==> config.mk <==
export PLATFORM = asap7
export DESIGN_NAME = core_alu_sched
export DESIGN_NICKNAME = d
export VERILOG_FILES = /design/src/rtl/core_alu_sched_pkg.sv /design/src/rtl/core_rr_arbiter.sv /design/src/rtl/core_alu_sched.sv
export SDC_FILE = /design/constraint.sdc
export NUM_CORES = 1
export LEC_CHECK = 0
export ABC_AREA = 1
export BUFFER_PORTS_ARGS = -buffer_cell BUFx2_ASAP7_75t_R
export CAP_MARGIN = 20
export CORE_MARGIN = 1
export CORE_UTILIZATION = 30
export CORNER = TC
export DETAILED_ROUTE_END_ITERATION = 10
export PLACE_DENSITY = 0.65
export SLEW_MARGIN = 20
export SYNTH_ARGS = -nofsm -noshare
export SYNTH_HDL_FRONTEND = slang
export SYNTH_HIERARCHICAL = 1
export SYNTH_MINIMUM_KEEP_SIZE = 0
export SYNTH_SLANG_ARGS = --single-unit
==> constraint.sdc <==
# times in ps, capacitances in fF
create_clock -name clk -period 931 [get_ports clk]
set_input_delay 139.65 -clock clk [delete_from_list [all_inputs] [get_ports clk]]
set_output_delay 139.65 -clock clk [all_outputs]
set_load 5 [all_outputs]
==> src/rtl/core_alu_sched_pkg.sv <==
// Shared types for the ALU issue scheduler: decode word, write-back line,
// request bundle and scheduler state encoding.
package core_alu_sched_pkg;

  localparam int NREG = 16;
  localparam int RW   = 4;

  typedef logic [NREG-1:0] hword;
  typedef logic [15:0]     word;

  typedef struct packed {
    logic [RW-1:0] rd;
    logic [7:0]    imm;
  } dec_data_t;

  typedef struct packed {
    logic [3:0] opc;
    dec_data_t  data;
  } insn_decode;

  typedef struct packed {
    logic          ready;
    logic [RW-1:0] rd;
    word           value;
  } wb_line;

  typedef struct packed {
    insn_decode dec;
    hword       src;
    word        a;
    word        b;
  } alu_req;

  typedef enum logic [1:0] {
    SCHED_IDLE,
    SCHED_ISSUE,
    SCHED_DRAIN
  } sched_state;

  localparam int DEC_W = $bits(insn_decode);
  localparam int WB_W  = $bits(wb_line);

  function automatic hword reg_bit(input logic [RW-1:0] r);
    return hword'(1) << r;
  endfunction

endpackage

==> src/rtl/core_rr_arbiter.sv <==
// One-hot arbiter: aged requesters win lowest-index first, otherwise
// round-robin starting at rr_ptr_i.
module core_rr_arbiter #(
  parameter int N  = 2,
  parameter int PW = 1
) (
  input  logic [N-1:0]  elig_i,
  input  logic [N-1:0]  aged_i,
  input  logic [PW-1:0] rr_ptr_i,
  output logic [N-1:0]  grant_o
);

  logic found;

  // Two passes replace a modular index: first at/after the pointer, then wrap.
  always_comb begin
    grant_o = '0;
    found   = 1'b0;
    if (|aged_i) begin
      for (int unsigned i = 0; i < N; i++) begin
        if (!found && aged_i[i]) begin
          grant_o[i] = 1'b1;
          found      = 1'b1;
        end
      end
    end else begin
      for (int unsigned j = 0; j < N; j++) begin
        if (!found && elig_i[j] && (j >= 32'(rr_ptr_i))) begin
          grant_o[j] = 1'b1;
          found      = 1'b1;
        end
      end
      for (int unsigned j = 0; j < N; j++) begin
        if (!found && elig_i[j]) begin
          grant_o[j] = 1'b1;
          found      = 1'b1;
        end
      end
    end
  end

endmodule

==> src/rtl/core_alu_sched.sv <==
// Issue scheduler sharing one single-cycle ALU between N decode lanes, with a
// register scoreboard, aging round-robin arbitration and a registered operand stage.
module core_alu_sched
  import core_alu_sched_pkg::*;
#(
  parameter int N        = 2,
  parameter int W        = 16,
  parameter int MAX_WAIT = 8
) (
  input  logic                    clk,
  input  logic                    rst_n,
  input  logic [N-1:0]            req_valid,
  input  logic [N-1:0][DEC_W-1:0] req_dec,
  input  logic [N-1:0][NREG-1:0]  req_src,
  input  logic [N-1:0][W-1:0]     req_a,
  input  logic [N-1:0][W-1:0]     req_b,
  output logic [N-1:0]            req_ready,
  output logic                    alu_start,
  output logic [DEC_W-1:0]        alu_dec,
  output logic [W-1:0]            alu_a,
  output logic [W-1:0]            alu_b,
  input  logic [WB_W-1:0]         wb,
  input  logic                    flush,
  output logic [NREG-1:0]         busy_regs,
  output logic                    idle
);

  localparam int            PW       = (N > 2) ? 2 : 1;
  localparam int            CW       = $clog2(MAX_WAIT + 1);
  localparam logic [CW-1:0] WAIT_SAT = CW'(MAX_WAIT);

  sched_state           state_q, state_d;
  hword                 busy_q, busy_d;
  logic [PW-1:0]        rr_q, rr_d;
  logic [N-1:0][CW-1:0] wait_q, wait_d;
  logic                 start_q;
  insn_decode           dec_q;
  logic [W-1:0]         a_q, b_q;

  insn_decode   dec_l [N];
  wb_line       wb_s;
  logic [N-1:0] elig, aged, grant;
  logic         issue_ok, any_g;
  logic [PW-1:0] gidx;
  insn_decode   g_dec;
  logic [W-1:0] g_a, g_b;
  logic         wb_value_unused;

  assign wb_s            = wb_line'(wb);
  assign wb_value_unused = ^wb_s.value;

  // rst_n gates issue so req_ready drops the moment reset asserts.
  assign issue_ok = rst_n & ~flush & (state_q != SCHED_DRAIN);

  always_comb begin
    for (int unsigned i = 0; i < N; i++) begin
      dec_l[i] = insn_decode'(req_dec[i]);
      elig[i]  = issue_ok & req_valid[i] & ~|(req_src[i] & busy_q)
                 & ~busy_q[dec_l[i].data.rd];
      aged[i]  = elig[i] & (wait_q[i] >= WAIT_SAT);
    end
  end

  core_rr_arbiter #(
    .N  (N),
    .PW (PW)
  ) u_arb (
    .elig_i   (elig),
    .aged_i   (aged),
    .rr_ptr_i (rr_q),
    .grant_o  (grant)
  );

  always_comb begin
    any_g = |grant;
    gidx  = '0;
    g_dec = '0;
    g_a   = '0;
    g_b   = '0;
    for (int unsigned i = 0; i < N; i++) begin
      if (grant[i]) begin
        gidx  = PW'(i);
        g_dec = dec_l[i];
        g_a   = req_a[i];
        g_b   = req_b[i];
      end
    end
  end

  // Clear applied before set so a same-edge retire and re-issue leaves the bit busy.
  always_comb begin
    busy_d = busy_q;
    if (wb_s.ready) busy_d = busy_d & ~reg_bit(wb_s.rd);
    if (any_g)      busy_d = busy_d | reg_bit(g_dec.data.rd);

    rr_d = rr_q;
    if (any_g) rr_d = (gidx == PW'(N - 1)) ? '0 : gidx + 1'b1;

    for (int unsigned i = 0; i < N; i++) begin
      if (!req_valid[i] || grant[i])  wait_d[i] = '0;
      else if (wait_q[i] < WAIT_SAT)  wait_d[i] = wait_q[i] + 1'b1;
      else                            wait_d[i] = wait_q[i];
    end
  end

  always_comb begin
    state_d = state_q;
    if (flush) begin
      state_d = SCHED_DRAIN;
    end else begin
      case (state_q)
        SCHED_IDLE:  if (any_g)                  state_d = SCHED_ISSUE;
        SCHED_ISSUE: if (!any_g && busy_q == '0) state_d = SCHED_IDLE;
        SCHED_DRAIN: if (busy_q == '0)           state_d = SCHED_IDLE;
        default:                                 state_d = SCHED_IDLE;
      endcase
    end
  end

  always_ff @(posedge clk or negedge rst_n) begin
    if (!rst_n) begin
      state_q <= SCHED_IDLE;
      busy_q  <= '0;
      rr_q    <= '0;
      wait_q  <= '0;
      start_q <= 1'b0;
      dec_q   <= '0;
      a_q     <= '0;
      b_q     <= '0;
    end else begin
      state_q <= state_d;
      busy_q  <= busy_d;
      rr_q    <= rr_d;
      wait_q  <= wait_d;
      start_q <= any_g;
      if (any_g) begin
        dec_q <= g_dec;
        a_q   <= g_a;
        b_q   <= g_b;
      end
    end
  end

  assign req_ready = grant;
  assign alu_start = start_q;
  assign alu_dec   = dec_q;
  assign alu_a     = a_q;
  assign alu_b     = b_q;
  assign busy_regs = busy_q;
  assign idle      = (state_q == SCHED_IDLE) && (busy_q == '0);

endmodule

==> results of run 1 <==
==> registers in the layout, indices dropped and copies added (netlist names) <==
register and flops:
alu_b 16, state_q 2, alu_a 16, wait_q 8
rr_q 1, alu_dec 16, busy_regs 16, alu_start 1
==> cell usage in the layout (no fill, tap or decap), types with 6 or more instances in the layout <==
cell,Yosys,layout
AND2x2,33,33
AND3x1,13,13
AO21x1,48,48
AO221x1,29,29
AO22x1,16,16
AOI21x1,20,20
AOI22x1,7,7
BUFx2,21,205
BUFx4,0,9
DFFASRHQNx1,76,76
INVx1,107,107
NAND2x1,58,58
NOR2x1,26,26
OA21x2,6,6
OAI21x1,19,19
OR3x1,9,9
TIEHIx1,1,76
==> cell families (layout without fill, tap and decap cells) <==
logic type,after synthesis,in the layout
and+or+nand+nor,155,155
buffers and inverters,136,337
xor gates and xnor gates,1,1
DFF,76,76
AOI/OAI and AO/OA,149,149
other,1,76
==> report_power, final <==
| group | internal, mW | switching [mW] | total [mW] | leakage [nW] |
|---|---|---|---|---|
| Clock | 0.0296 | 0.0390 | 0.0686 | 2.29 |
| Combinational | 0.0465 | 0.0698 | 0.116 | 50.9 |
| Sequential | 0.0857 | 0.0114 | 0.0971 | 11.3 |
| Total | 0.162 | 0.120 | 0.282 | 64.5 |
==> synthesized netlist by cell type, drive strengths merged <==
| library cell | instances |
|---|---|
| AND2 | 33 |
| AND3 | 13 |
| AND4 | 4 |
| AO21 | 48 |
| AO22 | 16 |
| AO221 | 29 |
| AOI21 | 20 |
| AOI22 | 7 |
| BUF | 24 |
| DFFASRHQN | 76 |
| INV | 112 |
| NAND2 | 58 |
| NAND3 | 4 |
| NOR2 | 28 |
| NOR3 | 3 |
| OA21 | 6 |
| OAI21 | 19 |
| OAI22 | 4 |
| OR2 | 2 |
| OR3 | 9 |
| OR4 | 1 |
| TIEHI | 1 |
| XOR2 | 1 |
==> through the flow <==
| stage | std cells | worst slack [ps] |
|---|---|---|
| 2_1_floorplan | 593 | 364 |
| 3_3_place_gp | 888 | 197 |
| 3_5_place_dp | 888 | 197 |
| 4_1_cts | 904 | 271 |
| 5_1_grt | 904 | 226 |
| 6_report | 904 | 256 |
==> final timing paths <==
check                                        start  slack, ps                      end
max                                    req_dec[24]        256   busy_regs[3]$_DFF_PN0_
min                        busy_regs[11]$_DFF_PN0_         69  busy_regs[11]$_DFF_PN0_
min in group asynchronous                    rst_n        105   busy_regs[3]$_DFF_PN0_
min reg2reg                busy_regs[11]$_DFF_PN0_         69  busy_regs[11]$_DFF_PN0_
max in group asynchronous                    rst_n        712   busy_regs[5]$_DFF_PN0_
max reg2reg                 busy_regs[7]$_DFF_PN0_        273   busy_regs[3]$_DFF_PN0_
==> layout make-up <==
class | instances | area, sq um
clock inverters | 5 | 0.700
fillers | 1207 | 133
well taps | 110 | 3.21
multi-input cells | 305 | 31.7
flip-flops and latches | 76 | 28.8
inverters | 112 | 4.99
tie cells | 76 | 3.32
repair buffers | 209 | 15.3
clock buffers | 11 | 1.33
==> worst max-delay path, cell delays in order <==
cell and delay, ps:
BUFx2 32, INVx2 34, OA21x2 32, AOI21x1 13
NAND2x1 11, NAND2x1 16, NAND3x1 16, INVx1 18
AOI21x1 16, AOI21x1 16, INVx2 15, NOR2x2 65
NOR2x2 72, BUFx3 58, AOI22x1 49, INVx3 18
OR3x1 38, OAI21x1 15
==> routing by layer <==
layer  vias up  track usage  share of wire
M7           -            0              0
M6           0            0              0
M5           2       0.0457           0.11
M4         179       0.0250          0.087
M3         391        0.136           0.43
M2        2923        0.169           0.37
M1        2159            -              -
==> metrics.md, run 1 <==
| Metric | Value |
|---|---|
| Post-route cell area | `89.4 sq um` |
| Endpoints failing hold | `0` |
| Final Setup Violations | `0` |
| Complex-gate fraction of the synthesized area | `0.256` |
| Min-delay worst type | `flip-flop to flip-flop` |
| Clock transition at the registers of the reported paths | `25 ps` |
| Post-DP Area | `87.3 sq um` |
| Final Max Slew Viols | `0` |
| Fin nets | `943` |
| Yosys warning total | `33` |
| Post-layout minimum cycle time | `675 ps` |
| Worst setup SP type | `primary input` |
| Average wire per cell in the routed design | `2.02 um` |
| CP Max Fanout | `54` |
| Post-synthesis adder-cell area fraction | `0` |
| Post-cts gate resize count | `0` |
| Starting density of the core | `0.304` |
| CTS tree | `done` |
| Clk buf depth | `2` |
| Achievable Freq | `1480 MHz` |
| Global route overflow | `0` |
| Area of the core | `222 sq um` |
| Root buffer cell | `BUFx4` |
| Routed wl M3 | `783 um` |
| Arrival time worst endpoint | `719 ps` |
| TritonRoute pass-1 iters | `4` |
| H-tree Lvls | `3` |
| Die Height | `17.0 um` |
| Clk sinks | `76` |
| Area leader, netlist | `DFFASRHQNx1` |
| Synth Cell Area | `67.5 sq um` |
| Hold Slack | `68.8 ps` |
| WL M4 | `159 um` |
| Reg2Reg Depth | `17` |
| Worst setup path class | `primary input to flip-flop` |
| Crit path capture type | `flip-flop` |
| I/O Pins | `222` |
| Slew headroom | `0.360` |
| P&R area growth vs syn | `32.3%` |
| Worst slew pin tran | `205 ps` |
| Critical Path RT | `975 ps` |
| DRT antenna net count | `0` |
| Clk_skew | `5.23 ps` |
| Die Area | `289 sq um` |
| Fin util | `0.402` |
| Simple-Gate Fraction of Synth Area | `0.211` |
| Core Rows | `55` |
| M2 WL | `681 um` |
| Cells after Synth | `518` |
| First DRT Iteration DRCs | `125` |
| Clock Latency Late Sink | `66 ps` |
| Port Buf Inserts | `205` |
| PD cells | `3160 nW/um^2` |
| RSZ-0062 raised after global routing | `false` |
| Max-Cap Viols | `0` |
| Outcome | `finished clean` |
| Vias in the first global route | `5448` |
| Total negative slack | `0 ps` |
| Synth top area share | `0.427` |
| Final period util | `0.725` |
| Chip width | `17.0 um` |
| Synth top area cells | `DFFASRHQNx1 (43%), NAND2x1 (7.5%), INVx1 (6.9%), AO221x1 (6.3%), AO21x1 (6.2%)` |
| Lkg Pwr | `64.5 nW` |
| Largest net degree at the start of global routing | `55` |
| DRC violations left | `0` |
| Hold buffers post-CTS | `0` |
| Setup Fix Bufs, Post-CTS | `0` |
| Drt total wl | `1820 um` |
| Seq/Total Area, Yosys | `0.427` |
| Synth cell types | `27` |
| Clock buffer count from CTS | `9` |
| Total chip power | `0.282 mW` |
| Largest family of logic cells by synthesized area | `compound AO/OA/AOI/OAI gates` |
| Post-detail-place hpwl | `1400 um` |
| Hold path depth | `2` |
| Avg Inst Size Synth | `0.130 sq um` |
| First-pass GRT wire length | `2710 um` |
| Vias per cell | `6.25` |
| Share of cells above drive strength 1 | `0.345` |
| GR Util All Layers | `0.0755` |
| XOR/XNOR share of the synthesized area | `0.00238` |
| Peak VDD IR | `0.000711 V` |
| FF+latch count, synth | `76` |
| Antenna fix cells | `0` |
| Vias | `5654` |
| GP Congestion | `0.538` |
Note: power is estimated with default switching activity, not from simulation.
==> inputs of run 2 (changes only) <==
--- a/config.mk
+++ b/config.mk
@@ -12,7 +12,7 @@
 export CORE_UTILIZATION = 30
 export CORNER = TC
 export DETAILED_ROUTE_END_ITERATION = 10
-export PLACE_DENSITY = 0.65
+export PLACE_DENSITY = 0.67
 export SLEW_MARGIN = 20
 export SYNTH_ARGS = -nofsm -noshare
 export SYNTH_HDL_FRONTEND = slang
==> constraint.sdc (replaced) <==
# times in ps, capacitances in fF
create_clock -name clk -period 605 [get_ports clk]
set_input_delay 90.75 -clock clk [delete_from_list [all_inputs] [get_ports clk]]
set_output_delay 90.75 -clock clk [all_outputs]
set_load 5 [all_outputs]
==> metrics.md, run 2 (same netlist as run 1, synthesis figures left out) <==
| Metric | Value |
|---|---|
| Starting density of the core | `0.304` |
| Final Setup Violations | `0` |
| Critical Path RT | `514 ps` |
| Drt total wl | `1840 um` |
| Chip width | `17.0 um` |
| First-pass GRT wire length | `2790 um` |
| PnR worst setup slack | `77.1 ps` |
| Clock Latency Late Sink | `66 ps` |
| Total negative slack | `0 ps` |
| Max-Cap Viols | `0` |
| H-tree Lvls | `3` |
| Clock transition at the registers of the reported paths | `31 ps` |
| Die Area | `289 sq um` |
| PD cells | `4830 nW/um^2` |
| DRC violations left | `0` |
| Post-detail-place hpwl | `1420 um` |
| Area of the core | `222 sq um` |
| Outcome | `finished clean` |
| Hold buffers post-CTS | `0` |
| Vias per cell | `6.29` |
| Post-route cell area | `89.5 sq um` |
| Clk sinks | `76` |
| Setup Fix Bufs, Post-CTS | `0` |
| Arrival time worst endpoint | `437 ps` |
| Clk_skew | `5.38 ps` |
| Average wire per cell in the routed design | `2.03 um` |
| CTS tree | `done` |
| I/O Pins | `222` |
| Most frequent cells in the layout | `BUFx2 (205), INVx1 (107), DFFASRHQNx1 (76), TIEHIx1 (76), NAND2x1 (58)` |
| Clk buf depth | `2` |
| Crit-path max cell delay | `79 ps` |
| Most common cell after layout, fill and taps aside | `BUFx2` |
| Fin nets | `944` |
| Post-cts gate resize count | `0` |
| Worst slew pin tran | `191 ps` |
| Share of cells above drive strength 1 | `0.346` |
| P&R area growth vs syn | `32.6%` |
| RSZ-0062 raised after global routing | `false` |
| Slew headroom | `0.404` |
| GP Congestion | `0.560` |
| Peak VDD IR | `0.00136 V` |
| Largest net degree at the start of global routing | `77` |
| Antenna fix cells | `0` |
| Final Max Slew Viols | `0` |
| Post-place setup slack | `66.6 ps` |
| Post-DP Area | `87.5 sq um` |
| Min-delay worst type | `primary input to flip-flop` |
| Root buffer cell | `BUFx4` |
| Lkg Pwr | `65.0 nW` |
| Crit path capture type | `output port` |
| Fin util | `0.403` |
| Worst setup path class | `flip-flop to output port` |
| Worst setup SP type | `flip-flop` |
| Die Height | `17.0 um` |
| Vias | `5688` |
| FILL cells | `1212` |
| DRT antenna net count | `0` |
| Crit path cell chain | `INVx1 -> NAND2x1 -> NAND2x1 -> NOR2x1 -> NAND3x1 -> NOR2x1 -> NAND3x1 -> INVx1 -> INVx1 -> NAND2x1 -> AOI21x1 -> BUFx6f -> BUFx2` |
| Final period util | `0.872` |
| Global route overflow | `0` |
| Post-layout minimum cycle time | `528 ps` |
| Port Buf Inserts | `205` |
| Core Rows | `55` |
| CP Max Fanout | `51` |
| GR Util All Layers | `0.0770` |
| Total chip power | `0.433 mW` |
| Clock buffer count from CTS | `9` |
| Endpoints failing hold | `0` |
| Vias in the first global route | `5700` |
| Achievable Freq | `1890 MHz` |
| TritonRoute pass-1 iters | `4` |
| Crit-path slowest cell | `DFFASRHQNx1` |
| First DRT Iteration DRCs | `159` |
run 2: changes by cell type in the layout (fill, tap and decap cells not counted), sizes merged:
| cell | change |
|---|---|
| INV | +1 |
run 2: stage by stage:
stage / std cells / hold WS (ps)
after floorplan: 593 / 66.7
after global placement: 889 / 68.1
after detailed placement: 889 / 68.9
after CTS: 905 / 36.1
after global routing: 905 / 31.6
final: 905 / 38.4
run 2: area by class of cell:
| cell class | instances | area, sq um | area share |
|---|---|---|---|
| Multi-Input combinational cell | 305 | 31.7 | 0.354 |
| Clock inverter | 6 | 0.860 | 0.00961 |
| Timing Repair Buffer | 210 | 15.5 | 0.173 |
| Tie cell | 76 | 3.32 | 0.0371 |
| Tap cell | 110 | 3.21 | 0.0358 |
| Inverter | 112 | 4.99 | 0.0557 |
| Clock buffer | 10 | 1.12 | 0.0125 |
| Sequential cell | 76 | 28.8 | 0.322 |
run 2: routing by layer:
layer / track usage / wire (um) / part of all wire / vias to the layer above
M7: 0 / 0 / 0 / -
M6: 0 / 0 / 0 / 2
M5: 0.0496 / 206 / 0.11 / 2
M4: 0.0235 / 151 / 0.082 / 176
M3: 0.144 / 803 / 0.44 / 369
M2: 0.165 / 679 / 0.37 / 2978
M1: - / - / - / 2161
run 2: where the power goes:
| group | switching, mW | internal (mW) |
|---|---|---|
| Combinational | 0.108 | 0.0717 |
| Sequential | 0.0175 | 0.132 |
| Clock | 0.0633 | 0.0404 |
| Total | 0.189 | 0.244 |
run 2: worst paths after layout:
kind	from	to	slack [ps]	cells after the start
hold / removal	req_b[12]	alu_b[12]$_DFFE_PN0P_	38	2
min in group asynchronous	rst_n	busy_regs[13]$_DFF_PN0_	49	2
hold reg to reg	busy_regs[11]$_DFF_PN0_	busy_regs[11]$_DFF_PN0_	67	2
setup / recovery	busy_regs[8]$_DFF_PN0_	req_ready[1]	77	13
max in group asynchronous	rst_n	alu_a[4]$_DFFE_PN0P_	488	2
setup reg to reg	busy_regs[8]$_DFF_PN0_	busy_regs[10]$_DFF_PN0_	105	17
run 2: critical path, delay by kind of cell, from the launching register on:
kind	cells	cell delay (ps)
simple gates	7	110
compound gates	1	21
buf+inv	5	152
flops	1	79
